`config.mk`:
```
export PLATFORM = asap7
export DESIGN_NAME = active_list_flat
export DESIGN_NICKNAME = d
export VERILOG_FILES = /design/src/rtl/active_list_if.sv /design/src/rtl/active_list.sv /design/src/flat_wrapper.sv
export SDC_FILE = /design/constraint.sdc
export NUM_CORES = 1
export LEC_CHECK = 0
export ABC_AREA = 1
export BUFFER_PORTS_ARGS = -buffer_cell BUFx2_ASAP7_75t_R
export CAP_MARGIN = 20
export CORE_MARGIN = 1.5
export CORE_UTILIZATION = 28
export CORNER = BC
export CTS_CLUSTER_DIAMETER = 30
export DETAILED_ROUTE_END_ITERATION = 7
export GPL_ROUTABILITY_DRIVEN = 1
export PLACE_DENSITY_LB_ADDON = 0.15
export SYNTH_ARGS = -nofsm -noshare
export SYNTH_HDL_FRONTEND = slang
export SYNTH_SLANG_ARGS = --single-unit
```
`constraint.sdc`:
```
# times in ps, capacitances in fF
create_clock -name clk -period 750 [get_ports clk]
set_input_delay 37.5 -clock clk [delete_from_list [all_inputs] [get_ports clk]]
set_output_delay 37.5 -clock clk [all_outputs]
set_load 5 [all_outputs]
```
`src/rtl/active_list_if.sv`:
```
// Rename/writeback/commit bundle of the active list: allocation request,
// completion report, and the registered retire/free results.
interface active_list_if #(
  parameter int REG_ADDR_WIDTH  = 5,
  parameter int FREE_LIST_WIDTH = 3
);
  logic                       alloc_valid;
  logic                       alloc_ready;
  logic                       alloc_wb_reg;
  logic [REG_ADDR_WIDTH-1:0]  alloc_virtual_addr;
  logic [REG_ADDR_WIDTH-1:0]  alloc_physical_addr;
  logic [REG_ADDR_WIDTH-1:0]  alloc_old_physical_addr;
  logic [FREE_LIST_WIDTH-1:0] alloc_index;

  logic                       complete_valid;
  logic [FREE_LIST_WIDTH-1:0] complete_index;

  logic                       retire_valid;
  logic                       retire_wb_reg;
  logic [REG_ADDR_WIDTH-1:0]  retire_virtual_addr;
  logic [REG_ADDR_WIDTH-1:0]  retire_physical_addr;
  logic                       free_valid;
  logic [REG_ADDR_WIDTH-1:0]  free_physical_addr;

  modport master (
    output alloc_valid, alloc_wb_reg, alloc_virtual_addr, alloc_physical_addr,
           alloc_old_physical_addr, complete_valid, complete_index,
    input  alloc_ready, alloc_index, retire_valid, retire_wb_reg,
           retire_virtual_addr, retire_physical_addr, free_valid, free_physical_addr
  );

  modport slave (
    input  alloc_valid, alloc_wb_reg, alloc_virtual_addr, alloc_physical_addr,
           alloc_old_physical_addr, complete_valid, complete_index,
    output alloc_ready, alloc_index, retire_valid, retire_wb_reg,
           retire_virtual_addr, retire_physical_addr, free_valid, free_physical_addr
  );
endinterface

```
`src/rtl/active_list.sv`:
```
// In-order commit buffer: entries allocated at rename, marked done at writeback,
// retired one per cycle from the head with mapping publish and old-register free.
module active_list #(
  parameter int REG_ADDR_WIDTH  = 5,
  parameter int FREE_LIST_WIDTH = 3
) (
  input  logic                     clk,
  input  logic                     rst_n,
  input  logic                     flush,
  input  logic                     stall,
  active_list_if.slave             bus,
  output logic [FREE_LIST_WIDTH:0] count,
  output logic                     empty
);
  localparam int DEPTH = 1 << FREE_LIST_WIDTH;

  logic [FREE_LIST_WIDTH-1:0] head_reg, tail_reg;
  logic [FREE_LIST_WIDTH:0]   count_reg, count_next;
  logic [DEPTH-1:0]           valid_reg, valid_next;
  logic [DEPTH-1:0]           done_reg, done_next;

  logic                       wb_mem   [DEPTH];
  logic [REG_ADDR_WIDTH-1:0]  virt_mem [DEPTH];
  logic [REG_ADDR_WIDTH-1:0]  phys_mem [DEPTH];
  logic [REG_ADDR_WIDTH-1:0]  old_mem  [DEPTH];

  logic                       retire_valid_reg, retire_wb_reg_reg, free_valid_reg;
  logic [REG_ADDR_WIDTH-1:0]  retire_virt_reg, retire_phys_reg, free_phys_reg;

  logic alloc_ready, alloc_fire, retire_fire;

  assign alloc_ready = (count_reg != (FREE_LIST_WIDTH + 1)'(DEPTH));
  assign alloc_fire  = bus.alloc_valid && alloc_ready;
  assign retire_fire = !stall && valid_reg[head_reg] && done_reg[head_reg];

  // Flush overrides everything; allocation beats a same-cycle completion of the tail.
  generate
    for (genvar gi = 0; gi < DEPTH; gi++) begin : g_entry
      logic alloc_hit, retire_hit, complete_hit;
      assign alloc_hit    = alloc_fire  && (tail_reg == FREE_LIST_WIDTH'(gi));
      assign retire_hit   = retire_fire && (head_reg == FREE_LIST_WIDTH'(gi));
      assign complete_hit = bus.complete_valid && valid_reg[gi] &&
                            (bus.complete_index == FREE_LIST_WIDTH'(gi));
      assign valid_next[gi] = flush      ? 1'b0 :
                              alloc_hit  ? 1'b1 :
                              retire_hit ? 1'b0 : valid_reg[gi];
      assign done_next[gi]  = flush        ? 1'b0 :
                              alloc_hit    ? 1'b0 :
                              retire_hit   ? 1'b0 :
                              complete_hit ? 1'b1 : done_reg[gi];
    end
  endgenerate

  always_comb begin
    count_next = count_reg;
    if (flush)
      count_next = '0;
    else if (alloc_fire && !retire_fire)
      count_next = count_reg + 1'b1;
    else if (!alloc_fire && retire_fire)
      count_next = count_reg - 1'b1;
  end

  always_ff @(posedge clk or negedge rst_n) begin
    if (!rst_n) begin
      head_reg  <= '0;
      tail_reg  <= '0;
      count_reg <= '0;
      valid_reg <= '0;
      done_reg  <= '0;
    end else begin
      valid_reg <= valid_next;
      done_reg  <= done_next;
      count_reg <= count_next;
      if (flush) begin
        head_reg <= '0;
        tail_reg <= '0;
      end else begin
        if (alloc_fire)  tail_reg <= tail_reg + 1'b1;
        if (retire_fire) head_reg <= head_reg + 1'b1;
      end
    end
  end

  // Payload storage carries no reset; the valid bits alone define occupancy.
  always_ff @(posedge clk) begin
    if (alloc_fire && !flush) begin
      wb_mem[tail_reg]   <= bus.alloc_wb_reg;
      virt_mem[tail_reg] <= bus.alloc_virtual_addr;
      phys_mem[tail_reg] <= bus.alloc_physical_addr;
      old_mem[tail_reg]  <= bus.alloc_old_physical_addr;
    end
  end

  always_ff @(posedge clk or negedge rst_n) begin
    if (!rst_n) begin
      retire_valid_reg  <= 1'b0;
      retire_wb_reg_reg <= 1'b0;
      retire_virt_reg   <= '0;
      retire_phys_reg   <= '0;
      free_valid_reg    <= 1'b0;
      free_phys_reg     <= '0;
    end else if (flush) begin
      retire_valid_reg <= 1'b0;
      free_valid_reg   <= 1'b0;
    end else if (retire_fire) begin
      retire_valid_reg  <= 1'b1;
      retire_wb_reg_reg <= wb_mem[head_reg];
      retire_virt_reg   <= virt_mem[head_reg];
      retire_phys_reg   <= phys_mem[head_reg];
      free_valid_reg    <= wb_mem[head_reg];
      free_phys_reg     <= wb_mem[head_reg] ? old_mem[head_reg] : '0;
    end else begin
      retire_valid_reg <= 1'b0;
      free_valid_reg   <= 1'b0;
    end
  end

  assign bus.alloc_ready          = alloc_ready;
  assign bus.alloc_index          = tail_reg;
  assign bus.retire_valid         = retire_valid_reg;
  assign bus.retire_wb_reg        = retire_wb_reg_reg;
  assign bus.retire_virtual_addr  = retire_virt_reg;
  assign bus.retire_physical_addr = retire_phys_reg;
  assign bus.free_valid           = free_valid_reg;
  assign bus.free_physical_addr   = free_phys_reg;
  assign count                    = count_reg;
  assign empty                    = (count_reg == '0);
endmodule
```
`src/flat_wrapper.sv`:
```
// flat-port wrapper written by rule: the top's interface ports become plain ports
module active_list_flat 
#(
  parameter int REG_ADDR_WIDTH  = 5,
  parameter int FREE_LIST_WIDTH = 3
)
  (clk, rst_n, flush, stall, count, empty, bus_alloc_valid, bus_alloc_wb_reg, bus_alloc_virtual_addr, bus_alloc_physical_addr, bus_alloc_old_physical_addr, bus_complete_valid, bus_complete_index, bus_alloc_ready, bus_alloc_index, bus_retire_valid, bus_retire_wb_reg, bus_retire_virtual_addr, bus_retire_physical_addr, bus_free_valid, bus_free_physical_addr);
  active_list_if #(.REG_ADDR_WIDTH(REG_ADDR_WIDTH), .FREE_LIST_WIDTH(FREE_LIST_WIDTH)) bus_i ();
  input  logic clk;
  input  logic rst_n;
  input  logic flush;
  input  logic stall;
  output logic [FREE_LIST_WIDTH:0] count;
  output logic empty;
  input wire logic [$bits(bus_i.alloc_valid)-1:0] bus_alloc_valid;
  input wire logic [$bits(bus_i.alloc_wb_reg)-1:0] bus_alloc_wb_reg;
  input wire logic [$bits(bus_i.alloc_virtual_addr)-1:0] bus_alloc_virtual_addr;
  input wire logic [$bits(bus_i.alloc_physical_addr)-1:0] bus_alloc_physical_addr;
  input wire logic [$bits(bus_i.alloc_old_physical_addr)-1:0] bus_alloc_old_physical_addr;
  input wire logic [$bits(bus_i.complete_valid)-1:0] bus_complete_valid;
  input wire logic [$bits(bus_i.complete_index)-1:0] bus_complete_index;
  output wire logic [$bits(bus_i.alloc_ready)-1:0] bus_alloc_ready;
  output wire logic [$bits(bus_i.alloc_index)-1:0] bus_alloc_index;
  output wire logic [$bits(bus_i.retire_valid)-1:0] bus_retire_valid;
  output wire logic [$bits(bus_i.retire_wb_reg)-1:0] bus_retire_wb_reg;
  output wire logic [$bits(bus_i.retire_virtual_addr)-1:0] bus_retire_virtual_addr;
  output wire logic [$bits(bus_i.retire_physical_addr)-1:0] bus_retire_physical_addr;
  output wire logic [$bits(bus_i.free_valid)-1:0] bus_free_valid;
  output wire logic [$bits(bus_i.free_physical_addr)-1:0] bus_free_physical_addr;
  assign bus_i.alloc_valid = bus_alloc_valid;
  assign bus_i.alloc_wb_reg = bus_alloc_wb_reg;
  assign bus_i.alloc_virtual_addr = bus_alloc_virtual_addr;
  assign bus_i.alloc_physical_addr = bus_alloc_physical_addr;
  assign bus_i.alloc_old_physical_addr = bus_alloc_old_physical_addr;
  assign bus_i.complete_valid = bus_complete_valid;
  assign bus_i.complete_index = bus_complete_index;
  assign bus_alloc_ready = bus_i.alloc_ready;
  assign bus_alloc_index = bus_i.alloc_index;
  assign bus_retire_valid = bus_i.retire_valid;
  assign bus_retire_wb_reg = bus_i.retire_wb_reg;
  assign bus_retire_virtual_addr = bus_i.retire_virtual_addr;
  assign bus_retire_physical_addr = bus_i.retire_physical_addr;
  assign bus_free_valid = bus_i.free_valid;
  assign bus_free_physical_addr = bus_i.free_physical_addr;
  active_list #(.REG_ADDR_WIDTH(REG_ADDR_WIDTH), .FREE_LIST_WIDTH(FREE_LIST_WIDTH)) u_core (.clk(clk), .rst_n(rst_n), .flush(flush), .stall(stall), .bus(bus_i), .count(count), .empty(empty));
endmodule
```
# ---- Word level (Yosys, flattened, before mapping)
# Memories as Yosys holds them, arrays and structs flattened. A register that Yosys moved wholly into a read port is not among the register bits.
# Cells that the tools add are included.
dict set report totals {
  reg_bits 34
  wordCells 197
  input_bits 25
  n_memories 4
  ram_bits 128
}
dict set report classes {
  reduce_logical 68
  muxes 74
  bitwise_logic 1
  addsub 4
  n_lt_le_gt_ge 1
  eq_ne 22
}
# name words width read_ports rd_ports_with_merged_regs write_ports line
set mem_list {}
lappend mem_list {u_core.old_mem 8 5 1 0 1 active_list.sv:25} ;# logic [REG_ADDR_WIDTH-1:0] old_mem [DEPTH];
lappend mem_list {u_core.phys_mem 8 5 1 1 1 active_list.sv:24} ;# logic [REG_ADDR_WIDTH-1:0] phys_mem [DEPTH];
lappend mem_list {u_core.virt_mem 8 5 1 1 1 active_list.sv:23} ;# logic [REG_ADDR_WIDTH-1:0] virt_mem [DEPTH];
lappend mem_list {u_core.wb_mem 8 1 1 0 1 active_list.sv:22} ;# logic wb_mem [DEPTH];
# op count
set op_table {}
lappend op_table {{$mux W1} 64}
lappend op_table {{$logic_and A1 B1 Y1} 38}
lappend op_table {{$eq A3 B3 Y1 const B} 12}
lappend op_table {{$reduce_bool A4 Y1} 8}
lappend op_table {{$reduce_bool A3 Y1} 9}
lappend op_table {{$eq A3 B2 Y1 const B} 6}
lappend op_table {{$mux W3} 4}
lappend op_table {{$mux W4} 3}
lappend op_table {{$eq A3 B1 Y1 const B} 3}
lappend op_table {{$logic_not A3 Y1} 3}
lappend op_table {{$add A3 B1 Y3 const B} 2}
lappend op_table {{$bmux W1 S3} 2}
lappend op_table {{$logic_not A1 Y1} 6}
lappend op_table {{$mux W5} 1}
lappend op_table {{$add A4 B1 Y4 const B} 1}
lappend op_table {{$logic_not A4 Y1} 1}
lappend op_table {{$lt A3 B4 Y1 const B} 1}
lappend op_table {{$ne A4 B4 Y1 const B} 1}
lappend op_table {{$reduce_bool A2 Y1} 2}
lappend op_table {{$sub A4 B1 Y4 const B} 1}
lappend op_table {{$reduce_and A2 Y1} 1}
lappend op_table {{$not A1 Y1} 1}

# ---- Logic depth before layout (Yosys ltp)
# Gate-level depths: netlist (run 1).
dict set report logic_depth {
  ltp_word 8
  depth_mapped 14
}

# ---- Worst setup path before layout (run 1)
# No wires, ideal clock.
dict set report synth_path {
  kind {register to register}
  from {register u_core.head_reg[0]}
  to {register u_core.count_reg[2], in the netlist u_core.count[2]}
  stages_incl_launch_ff 15
  path_buffers 2
  required_time_ps 734.6
  setup_slack_ps 495.3
  arrival_ps 239.3
  period_less_slack_ps 254.7
  path_cell_list {DFFASRHQNx1 > BUFx6f > BUFx12f > NOR2x1 > INVx1 > AOI21x1 > OAI21x1 > AOI21x1 > AOI21x1 > INVx1 > FAx1 > XNOR2x2 > AND3x1 > OAI21x1 > OAI21x1}
}
dict set report synth_via {
  elab_chain_len 8
  elab_cells_between_ends 12
  cone_classes {mux: 6; reduce/logical: 6}
}
# element line
set synth_lines {}
lappend synth_lines {{start, declared} active_list.sv:17} ;# logic [FREE_LIST_WIDTH-1:0] head_reg, tail_reg;
lappend synth_lines {{start signal, assigned} active_list.sv:80} ;# if (retire_fire) head_reg <= head_reg + 1'b1;
lappend synth_lines {{$bmux W1 S3} active_list.sv:34} ;# assign retire_fire = !stall && valid_reg[head_reg] && done_reg[head_reg];
lappend synth_lines {{$mux W1 (not written as such)} active_list.sv:34}
lappend synth_lines {{$logic_and A1 B1 Y1} active_list.sv:34}
lappend synth_lines {{$logic_and A1 B1 Y1 (*)} active_list.sv:34}
lappend synth_lines {{$logic_not A1 Y1} active_list.sv:58} ;# else if (alloc_fire && !retire_fire)
lappend synth_lines {{$logic_and A1 B1 Y1} active_list.sv:58}
lappend synth_lines {{$mux W4} active_list.sv:58}
lappend synth_lines {{$mux W4} active_list.sv:56} ;# if (flush)
lappend synth_lines {{end signal, assigned} active_list.sv:74} ;# count_reg <= count_next;
lappend synth_lines {{end, declared} active_list.sv:18} ;# logic [FREE_LIST_WIDTH:0] count_reg, count_next;
# Every way passes the cells marked *; elsewhere a longest branch is shown, timed or not. The select of a mux whose other input is x is not followed.
# A chain may end at the register's enable or synchronous reset.

# ---- Final worst setup path (run 1)
dict set report layout_path {
  from {register u_core.head_reg[0]}
  to {register u_core.free_phys_reg[3], in the netlist u_core.bus.free_physical_addr[3]}
}
dict set report layout_via {
  elab_chain_len 5
  elab_cells_between_ends 10
  cone_classes {mux: 5; reduce/logical: 3; memory: 2}
}
# element line
set layout_lines {}
lappend layout_lines {{$bmux W1 S3} active_list.sv:34}
lappend layout_lines {{$mux W1 (not written as such)} active_list.sv:34}
lappend layout_lines {{$logic_and A1 B1 Y1 (2 in series)} active_list.sv:34}
lappend layout_lines {{$reduce_and A2 Y1 (no line)} --}
lappend layout_lines {{end signal, assigned} active_list.sv:112} ;# free_phys_reg <= wb_mem[head_reg] ? old_mem[head_reg] : '0;
lappend layout_lines {{end, declared} active_list.sv:28} ;# logic [REG_ADDR_WIDTH-1:0] retire_virt_reg, retire_phys_reg, free_phys_reg;
# Parallel ways exist; a longest one is shown, timed or not. The select of a mux whose other input is x is not followed.

==> results of run 1 <==
## cells in the final DEF, fill, tap and decap left out, drive strengths merged, types with 8 or more instances in the layout
cell       synthesis  final
AND3              12     12
AO21             147    147
AO22              63     63
AOI21             17     17
BUF               49     81
DFFASRHQN         44     44
DFFHQN           128    128
INV              197    205
NAND2             37     37
NOR2             166    166
OA21              45     45
OAI21             22     22
OR5                8      8
TIEHI              1     44
## through the flow
| step | setup WS, ps | instances |
|---|---|---|
| final | 414 | 1188 |
| after global routing | 397 | 1188 |
| after CTS | 411 | 1188 |
| after detailed placement | 413 | 1152 |
| after global placement | 413 | 1152 |
| after floorplan | 495 | 996 |
## routing by layer
layer / vias up / track usage [%] / share of wire (%) / wire [um]
M1: 3127 / - / - / -
M2: 4308 / 15.4 / 49 / 1340
M3: 230 / 11.0 / 44 / 1220
M4: 49 / 1.23 / 4.5 / 124
M5: 0 / 1.72 / 2.4 / 65
M6: 0 / 0 / 0 / 0
M7: - / 0 / 0 / 0
## repair_timing
| item | in CTS | in global routing |
|---|---|---|
| endpoints found under the setup margin | 0 | 0 |
| hold buffers | 4 | 0 |
| endpoints found under the hold margin | 5 | 0 |
## worst max-delay path by stage
stage                                         from  slack [ps]                                      endpoint
floorplan           u_core.head_reg[0]$_DFFE_PN0P_         495                   u_core.count[2]$_DFFE_PN0P_
global route        u_core.head_reg[0]$_DFFE_PN0P_         397  u_core.bus.free_physical_addr[1]$_DFFE_PN0P_
finish              u_core.head_reg[0]$_DFFE_PN0P_         414  u_core.bus.free_physical_addr[3]$_DFFE_PN0P_
CTS                 u_core.head_reg[0]$_DFFE_PN0P_         411  u_core.bus.free_physical_addr[1]$_DFFE_PN0P_
global placement    u_core.head_reg[0]$_DFFE_PN0P_         413  u_core.bus.free_physical_addr[1]$_DFFE_PN0P_
detailed placement  u_core.head_reg[0]$_DFFE_PN0P_         413  u_core.bus.free_physical_addr[3]$_DFFE_PN0P_
## where the power goes
part | switching (W) | internal (W)
sequential | 0.0000135 | 0.000380
combinational | 0.0000705 | 0.0000573
clock | 0.000139 | 0.000171
## layout make-up
type | count | area, um2 | area share, %
Sequential cell | 172 | 54.0 | 41.0
Clock buffer | 24 | 4.49 | 3.41
Tie cell | 44 | 1.92 | 1.46
Timing Repair Buffer | 57 | 4.18 | 3.18
Multi-Input combinational cell | 534 | 53.1 | 40.4
Clock inverter | 8 | 0.714 | 0.543
Tap cell | 152 | 4.43 | 3.37
Inverter | 197 | 8.72 | 6.63
## critical path, delay by kind of cell, from the launching register on
kind | cells | cell delay (ps)
DFF | 1 | 95
and+or+nand+nor | 2 | 123
buffers and inverters | 1 | 16
AOI/OAI and AO/OA | 4 | 91
## cell families after synthesis
group / Yosys count
buffers and inverters: 246
AOI/OAI and AO/OA: 300
xor gates and xnor gates: 1
and+or+nand+nor: 232
other: 1
adders and majority gates: 1
DFF: 172
==> out/results.tsv, run 1 <==
metric	value	unit
run status	completed	
hold violation count in the final report	0	
proportion of layout cells with a drive suffix above 1	15.7	%
Gate Count Post-Synth	953	
final core occ	31.0	%
sort of element at the end of the critical path	register	
Critical-path top delay cell	NOR2x1	
std cell rows	76	
most instantiated library cell after synthesis	INVx1	
post-synthesis instance area	120	um2
first-pass GRT wire length	4.09	mm
post-synthesis xor/xnor area fraction	0.133	%
Unique masters post-synth	32	
half-perimeter wire length after detailed placement	1.68	mm
Clk Tree Root Cell	BUFx4	
Register-to-Register Path Depth	7	
number of synthesized register bits	172	
count of fill cells added during filler insertion	2138	
worst flop-to-flop path endpoint	u_core.bus.free_physical_addr[3]$_DFFE_PN0P_	
cell seen most often among critical-path stages	OAI22x1	
Area contributors post-synth	DFFHQNx1, DFFASRHQNx1, NOR2x1	
post-route minimum period	336	ps
fraction of the cycle the final worst path needs	44.8	%
Critical Path Source Type	register	
CTS Buf Count	17	
Die X-Extent	23.7	um
clock-pin transition on the worst setup and hold timing paths	13	ps
peak per-stage delay on the critical path	110	ps
vertical extent of the die	23.7	um
number of buffers on the longest clock path	2	
buffer count from post-CTS setup fixing	0	
CTS-repair resized insts	0	
number of clock sinks	172	
Power Dens Cells	6320	mW/mm2
Max rail drop VDD	1670	uV
Achievable Freq	2970	MHz
DRC violation count after routing	0	
ordered cell list for the critical path	NOR2x1 > AO22x1 > AO21x1 > OAI22x1 > NOR2x2 > INVx3 > OAI22x1	
average wire per cell in the routed design	2.32	um
leakage power summed over all cells	72.1	nW
Worst Hold Slack	6.48	ps
worst slew margin relative to its limit	40.4	%
overall fraction of global-route tracks in use	5.98	%
Total Negative Setup Slacks	0	ps
area of the placeable core	424	um2
Avg Cell Area, Syn	0.126	um2
combinational family with the most area after synthesis	compound AO/OA/AOI/OAI gates	
top cell type by total area after synthesis	DFFHQNx1	
Worst Path Max Fanout	34	
Placement Cell Area	126	um2
detailed-route wire length	2.75	mm
primary flip-flop cell chosen by synthesis mapping	DFFHQNx1	
Max Slew Vio Count	0	
pin count of the biggest net entering global routing	45	
Max Clock Skew	6.50	ps
Clock Latency Late Sink	67	ps
vias after detailed routing	7714	
H-tree levels	4	
DRC marker count from the first detailed-route iteration	187	
setup slack on the worst flop-to-flop path	414	ps
global route overflow	0	
area share of the largest cell type after synthesis	31.1	%
total inserted antenna cells	0	
cell types with the highest counts after synthesis	INVx1, NOR2x1, AO21x1	
placer congestion estimate	0.541	
largest registers in the final layout	u_core.old_mem x40, u_core.phys_mem x40, u_core.virt_mem x40	
PnR Total Power	0.000831	W
IO Pins	52	
Setup Crit Path Kind	reg2reg	
final net count	1049	
share of synthesized cell area in full adder, half adder and majority cells	0.170	%
Worst Hold Class	in2async	
synth-to-layout area growth	9.53	%
required time of the critical path	807	ps
number of buffer cells added on primary ports	51	
detailed-router iteration count before antenna repair	4	
count of warnings emitted by yosys	1	
count of nets left with antenna violations after detail routing	0	
fraction of registers with async set or reset after synthesis	25.6	%
actual transition at the worst max-transition pin	191	ps
clock tree from TritonCTS	built	
unrepaired setup endpoints after global routing	false	
share of the synthesized area in compound gates (AO/OA/AOI/OAI)	26.0	%
crit path DAT	393	ps
sequential-to-total area share from yosys stat	45.0	%
max-cap check violation count	0	
Vias/cell	6.49	
starting density of the core	28.3	%
area fraction in and, or, nand and nor cells after synthesis	17.9	%
number of global-route vias before repair	6920	
count of endpoints failing setup in the final report	0	
area of the die	562	um2
r2r startpoint	u_core.head_reg[0]$_DFFE_PN0P_	
cell area after layout	132	um2
Power figures use the tool's default switching activity.
==> run 2: changes to the inputs <==
==> constraint.sdc (replaced) <==
# times in ps, capacitances in fF
create_clock -name clk -period 310 [get_ports clk]
set_input_delay 15.5 -clock clk [delete_from_list [all_inputs] [get_ports clk]]
set_output_delay 15.5 -clock clk [all_outputs]
set_load 5 [all_outputs]
==> out/results.tsv, run 2 (same netlist as run 1, synthesis figures left out) <==
metric	value	unit
ordered cell list for the critical path	BUFx6f > INVx4 > NOR2x1 > OAI21x1 > AOI21x1 > OR2x2 > AOI21x1 > INVx1 > FAx1 > XNOR2x2 > AND3x1 > OAI21x1 > OAI21x1	
clock-pin transition on the worst setup and hold timing paths	15	ps
pre-CTS setup slack	39.5	ps
Placement Cell Area	127	um2
count of endpoints failing setup in the final report	0	
half-perimeter wire length after detailed placement	1.75	mm
worst slew margin relative to its limit	55.4	%
Crit path depth	13	
hold violation count in the final report	0	
Register-to-Register Path Depth	13	
Clock Latency Late Sink	64	ps
fraction of the cycle the final worst path needs	87.9	%
average wire per cell in the routed design	2.23	um
proportion of layout cells with a drive suffix above 1	18.9	%
Max Clock Skew	4.58	ps
global route overflow	0	
most common cell after layout, fill and taps aside	INVx1	
critical path launch point	u_core.head_reg[0]$_DFFE_PN0P_	
largest registers in the final layout	u_core.old_mem x40, u_core.phys_mem x40, u_core.virt_mem x40	
cell seen most often among critical-path stages	OAI21x1	
count of nets left with antenna violations after detail routing	0	
peak per-stage delay on the critical path	42	ps
CTS Buf Count	17	
largest delay contributor family on the critical path	buffers and inverters	
final cell count without fillers	1229	
Critical-path top delay cell	DFFASRHQNx1	
Worst Path Max Fanout	14	
IO Pins	52	
Vias/cell	6.39	
number of clock sinks	172	
relative contribution of the clock network to total power	40.2	%
Max Slew Vio Count	0	
Critical Path Source Type	register	
DRC marker count from the first detailed-route iteration	130	
final setup slack of the worst path	37.6	ps
vertical extent of the die	23.7	um
Setup Crit Path Kind	reg2reg	
vias after detailed routing	7853	
clock tree from TritonCTS	built	
switch share	25.4	%
Worst Hold Class	in2reg	
detailed-route wire length	2.74	mm
unrepaired setup endpoints after global routing	false	
number of buffer cells added on primary ports	51	
sort of element at the end of the critical path	register	
buffer and inverter count on the worst path	3	
buffer count from post-CTS setup fixing	0	
Max rail drop VDD	5400	uV
post-route minimum period	272	ps
internal portion of total power	0.00158	W
number of global-route vias before repair	7028	
starting density of the core	28.3	%
Power Dens Cells	15600	mW/mm2
area of the die	562	um2
Clk Tree Root Cell	BUFx4	
PnR Total Power	0.00212	W
DRC violation count after routing	0	
crit path DAT	323	ps
actual transition at the worst max-transition pin	143	ps
detailed-router iteration count before antenna repair	3	
area of the placeable core	424	um2
H-tree levels	4	
cell area after layout	136	um2
overall fraction of global-route tracks in use	5.95	%
total inserted antenna cells	0	
run status	completed	
leakage power summed over all cells	76.8	nW
number of placed instances with taps included	1165	
max-cap check violation count	0	
Total Negative Setup Slacks	0	ps
placer congestion estimate	0.555	
synth-to-layout area growth	13.1	%
pin count of the biggest net entering global routing	35	
Die X-Extent	23.7	um
first-pass GRT wire length	4.11	mm
Switching Power	0.000538	W
number of buffers on the longest clock path	2	
Achievable Freq	3670	MHz
proportion of power drawn by combinational gates	14.9	%
required time of the critical path	361	ps
r2r startpoint	u_core.head_reg[0]$_DFFE_PN0P_	
WHS Path Cells	4	
most used cells in the layout excluding fill and tap cells	INVx1, NOR2x1, AO21x1	
worst hold start	bus_alloc_physical_addr[0]	
fraction of power consumed by sequential logic	44.9	%
std cell rows	76	
final net count	1092	
==> run 2: worst reg2reg max path: stages (launching register included) <==
cell         delay (ps)
DFFASRHQNx1          42
BUFx6f               23
INVx4                17
NOR2x1               11
OAI21x1              11
AOI21x1              11
OR2x2                23
AOI21x1              16
INVx1                19
FAx1                 22
XNOR2x2              27
AND3x1               20
OAI21x1               9
OAI21x1               7
==> run 2: power groups by stage <==
stage               combinational (W)  sequential [W]  clock, W
floorplan                    0.000267        0.000973         0
CTS                          0.000318        0.000953  0.000868
global placement             0.000309        0.000976         0
global route                 0.000334        0.000956  0.000893
detailed placement           0.000309        0.000976         0
finish                       0.000315        0.000952  0.000854
==> run 2: through the flow <==
| stage | hold WS (ps) | utilization (%) |
|---|---|---|
| floorplan | -1.40 | - |
| global placement | 39.6 | 30.0 |
| detailed placement | 39.2 | 30.0 |
| CTS | 0.0560 | 32.0 |
| global route | 1.06 | 32.0 |
| finish | 1.93 | 32.0 |
==> run 2: layer usage <==
metal | share of wire, % | vias up | routed length (um) | global-route usage (%)
M2 | 48 | 4386 | 1310 | 14.8
M3 | 46 | 210 | 1260 | 11.4
M6 | 0 | 0 | 0 | 0
M5 | 2.0 | 0 | 55 | 1.51
M1 | - | 3211 | - | -
M7 | 0 | - | 0 | 0
M4 | 4.2 | 46 | 114 | 1.28
==> run 2: what timing repair did <==
action | CTS | global route
resized for setup | 0 | 0
hold endpoints to repair | 80 | 1
hold buffers | 33 | 1
==> run 2: final cells by class <==
cell class / instances / area, um2
fillers: 2116 / 288
multi-input cells: 534 / 53.1
tie cells: 44 / 1.92
clock buffers: 24 / 5.54
repair buffers: 100 / 7.68
clock inverters: 6 / 0.481
inverters: 197 / 8.72
flip-flops and latches: 172 / 54.0
well taps: 152 / 4.43
==> run 2: final timing paths <==
check	end	slack [ps]
setup reg to reg	u_core.count[2]$_DFFE_PN0P_	38
max in group asynchronous	u_core.head_reg[0]$_DFFE_PN0P_	244
min in group asynchronous	u_core.valid_reg[2]$_DFFE_PN0P_	2
hold reg to reg	u_core.bus.free_physical_addr[2]$_DFFE_PN0P_	39
hold / removal	u_core.phys_mem[3][0]$_DFFE_PP_	2
setup / recovery	u_core.count[2]$_DFFE_PN0P_	38
==> run 3: changes to the inputs <==
--- a/config.mk
+++ b/config.mk
@@ -11,6 +11,7 @@
 export CORE_MARGIN = 1.5
 export CORE_UTILIZATION = 28
 export CORNER = BC
+export CTS_BUF_LIST = BUFx8_ASAP7_75t_R
 export CTS_CLUSTER_DIAMETER = 30
 export DETAILED_ROUTE_END_ITERATION = 7
 export GPL_ROUTABILITY_DRIVEN = 1
==> out/results.tsv, run 3 (same netlist as run 1, synthesis figures left out) <==
metric	value	unit
PnR Total Power	0.00186	W
Vias/cell	6.41	
DRC violation count after routing	0	
Power Dens Cells	14100	mW/mm2
starting density of the core	28.3	%
Clock Latency Late Sink	50	ps
largest registers in the final layout	u_core.old_mem x40, u_core.phys_mem x40, u_core.virt_mem x40	
global route overflow	0	
Max Slew Vio Count	0	
most used cells in the layout excluding fill and tap cells	INVx1, NOR2x1, AO21x1	
detailed-router iteration count before antenna repair	4	
first-pass GRT wire length	4.07	mm
cell area after layout	132	um2
most common cell after layout, fill and taps aside	INVx1	
worst slew margin relative to its limit	44.5	%
area of the die	562	um2
count of nets left with antenna violations after detail routing	0	
sort of element at the end of the critical path	register	
proportion of layout cells with a drive suffix above 1	17.1	%
number of clock sinks	172	
buffer count from post-CTS setup fixing	0	
clock-pin transition on the worst setup and hold timing paths	15	ps
Die X-Extent	23.7	um
Worst Hold Class	in2reg	
clock tree from TritonCTS	built	
Max Clock Skew	4.31	ps
max-cap check violation count	0	
crit path DAT	308	ps
vertical extent of the die	23.7	um
count of fill cells added during filler insertion	2120	
Worst Path Max Fanout	14	
average wire per cell in the routed design	2.24	um
synth-to-layout area growth	10.1	%
half-perimeter wire length after detailed placement	1.75	mm
detailed-route wire length	2.70	mm
pin count of the biggest net entering global routing	43	
run status	completed	
unrepaired setup endpoints after global routing	false	
area of the placeable core	424	um2
leakage power summed over all cells	73.2	nW
DRC marker count from the first detailed-route iteration	148	
placer congestion estimate	0.555	
count of hold buffers inserted by post-cts repair	11	
Max rail drop VDD	3930	uV
number of buffer cells added on primary ports	51	
count of endpoints failing setup in the final report	0	
final net count	1069	
Achievable Freq	3680	MHz
post-route minimum period	272	ps
Total Negative Setup Slacks	0	ps
Setup Crit Path Kind	reg2reg	
overall fraction of global-route tracks in use	5.89	%
hold violation count in the final report	0	
CTS-repair resized insts	0	
Placement Cell Area	127	um2
number of buffers on the longest clock path	2	
CTS Buf Count	17	
number of global-route vias before repair	6913	
actual transition at the worst max-transition pin	178	ps
total inserted antenna cells	0	
fraction of the cycle the final worst path needs	87.8	%
final setup slack of the worst path	37.9	ps
vias after detailed routing	7731	
std cell rows	76	
IO Pins	52	
H-tree levels	4	
Critical Path Source Type	register	
Clk Tree Root Cell	BUFx8	
pre-CTS setup slack	39.5	ps
required time of the critical path	346	ps
## run 3: cell types whose count changed in the layout (fill, tap and decap cells not counted)
| cell | before | now |
|---|---|---|
| BUFx8 | 0 | 18 |
| BUFx2 | 86 | 62 |
| BUFx24 | 4 | 0 |
| BUFx4 | 1 | 0 |
| BUFx4f | 1 | 0 |
| INVx2 | 2 | 3 |
| BUFx10 | 16 | 0 |
| BUFx12 | 1 | 0 |
| INVx1 | 193 | 194 |
| INVx4 | 2 | 6 |
## run 3: cell type report
class	count	area, um2	share of cell area [%]
Multi-Input combinational cell	534	53.1	40.2
Clock inverter	12	0.933	0.705
Clock buffer	18	3.15	2.38
Tie cell	44	1.92	1.45
Timing Repair Buffer	77	6.01	4.54
Tap cell	152	4.43	3.35
Sequential cell	172	54.0	40.8
Inverter	197	8.72	6.59
## run 3: where the power goes
group	switching (W)	total [W]	internal, W	leakage, nW
clock network	0.000320	0.000602	0.000282	3.39
logic	0.000170	0.000310	0.000140	44.5
registers	0.0000325	0.000951	0.000919	25.3
total	0.000523	0.00186	0.00134	73.2
## run 3: through the flow
step	instances	util, %	hold WS [ps]
final	1206	31.2	4.08
after CTS	1206	31.2	0.929
after floorplan	996	-	-1.40
after global placement	1165	30.0	39.6
after global routing	1206	31.2	1.77
after detailed placement	1165	30.0	39.2
## run 3: worst max-delay path, cell delays in order, from the launching register on
cell and delay, ps:
DFFASRHQNx1 42, BUFx6f 23, INVx4 15, NOR2x1 11
OAI21x1 11, AOI21x1 11, OR2x2 23, AOI21x1 16
INVx1 19, FAx1 22, XNOR2x2 27, AND3x1 19
OAI21x1 9, OAI21x1 7
## run 3: routing by layer
layer	track usage, %	routed length (um)
M7	0	0
M6	0	0
M5	1.48	55
M4	1.42	128
M3	11.3	1250
M2	14.6	1270
## run 3: path summary, 6_finish.rpt
| path | from | end | slack, ps | cells after the start |
|---|---|---|---|---|
| worst max-delay path | u_core.head_reg[0]$_DFFE_PN0P_ | u_core.count[2]$_DFFE_PN0P_ | 38 | 13 |
| worst min-delay path | bus_complete_index[1] | u_core.done_reg[5]$_DFFE_PN0P_ | 4 | 4 |
| worst max register to register | u_core.head_reg[0]$_DFFE_PN0P_ | u_core.count[2]$_DFFE_PN0P_ | 38 | 13 |
| worst min register to register | u_core.bus.free_physical_addr[2]$_DFFE_PN0P_ | u_core.bus.free_physical_addr[2]$_DFFE_PN0P_ | 40 | 1 |
| max in group asynchronous | rst_n | u_core.bus.free_physical_addr[1]$_DFFE_PN0P_ | 248 | 4 |
| min in group asynchronous | rst_n | u_core.bus.free_physical_addr[0]$_DFFE_PN0P_ | 8 | 3 |
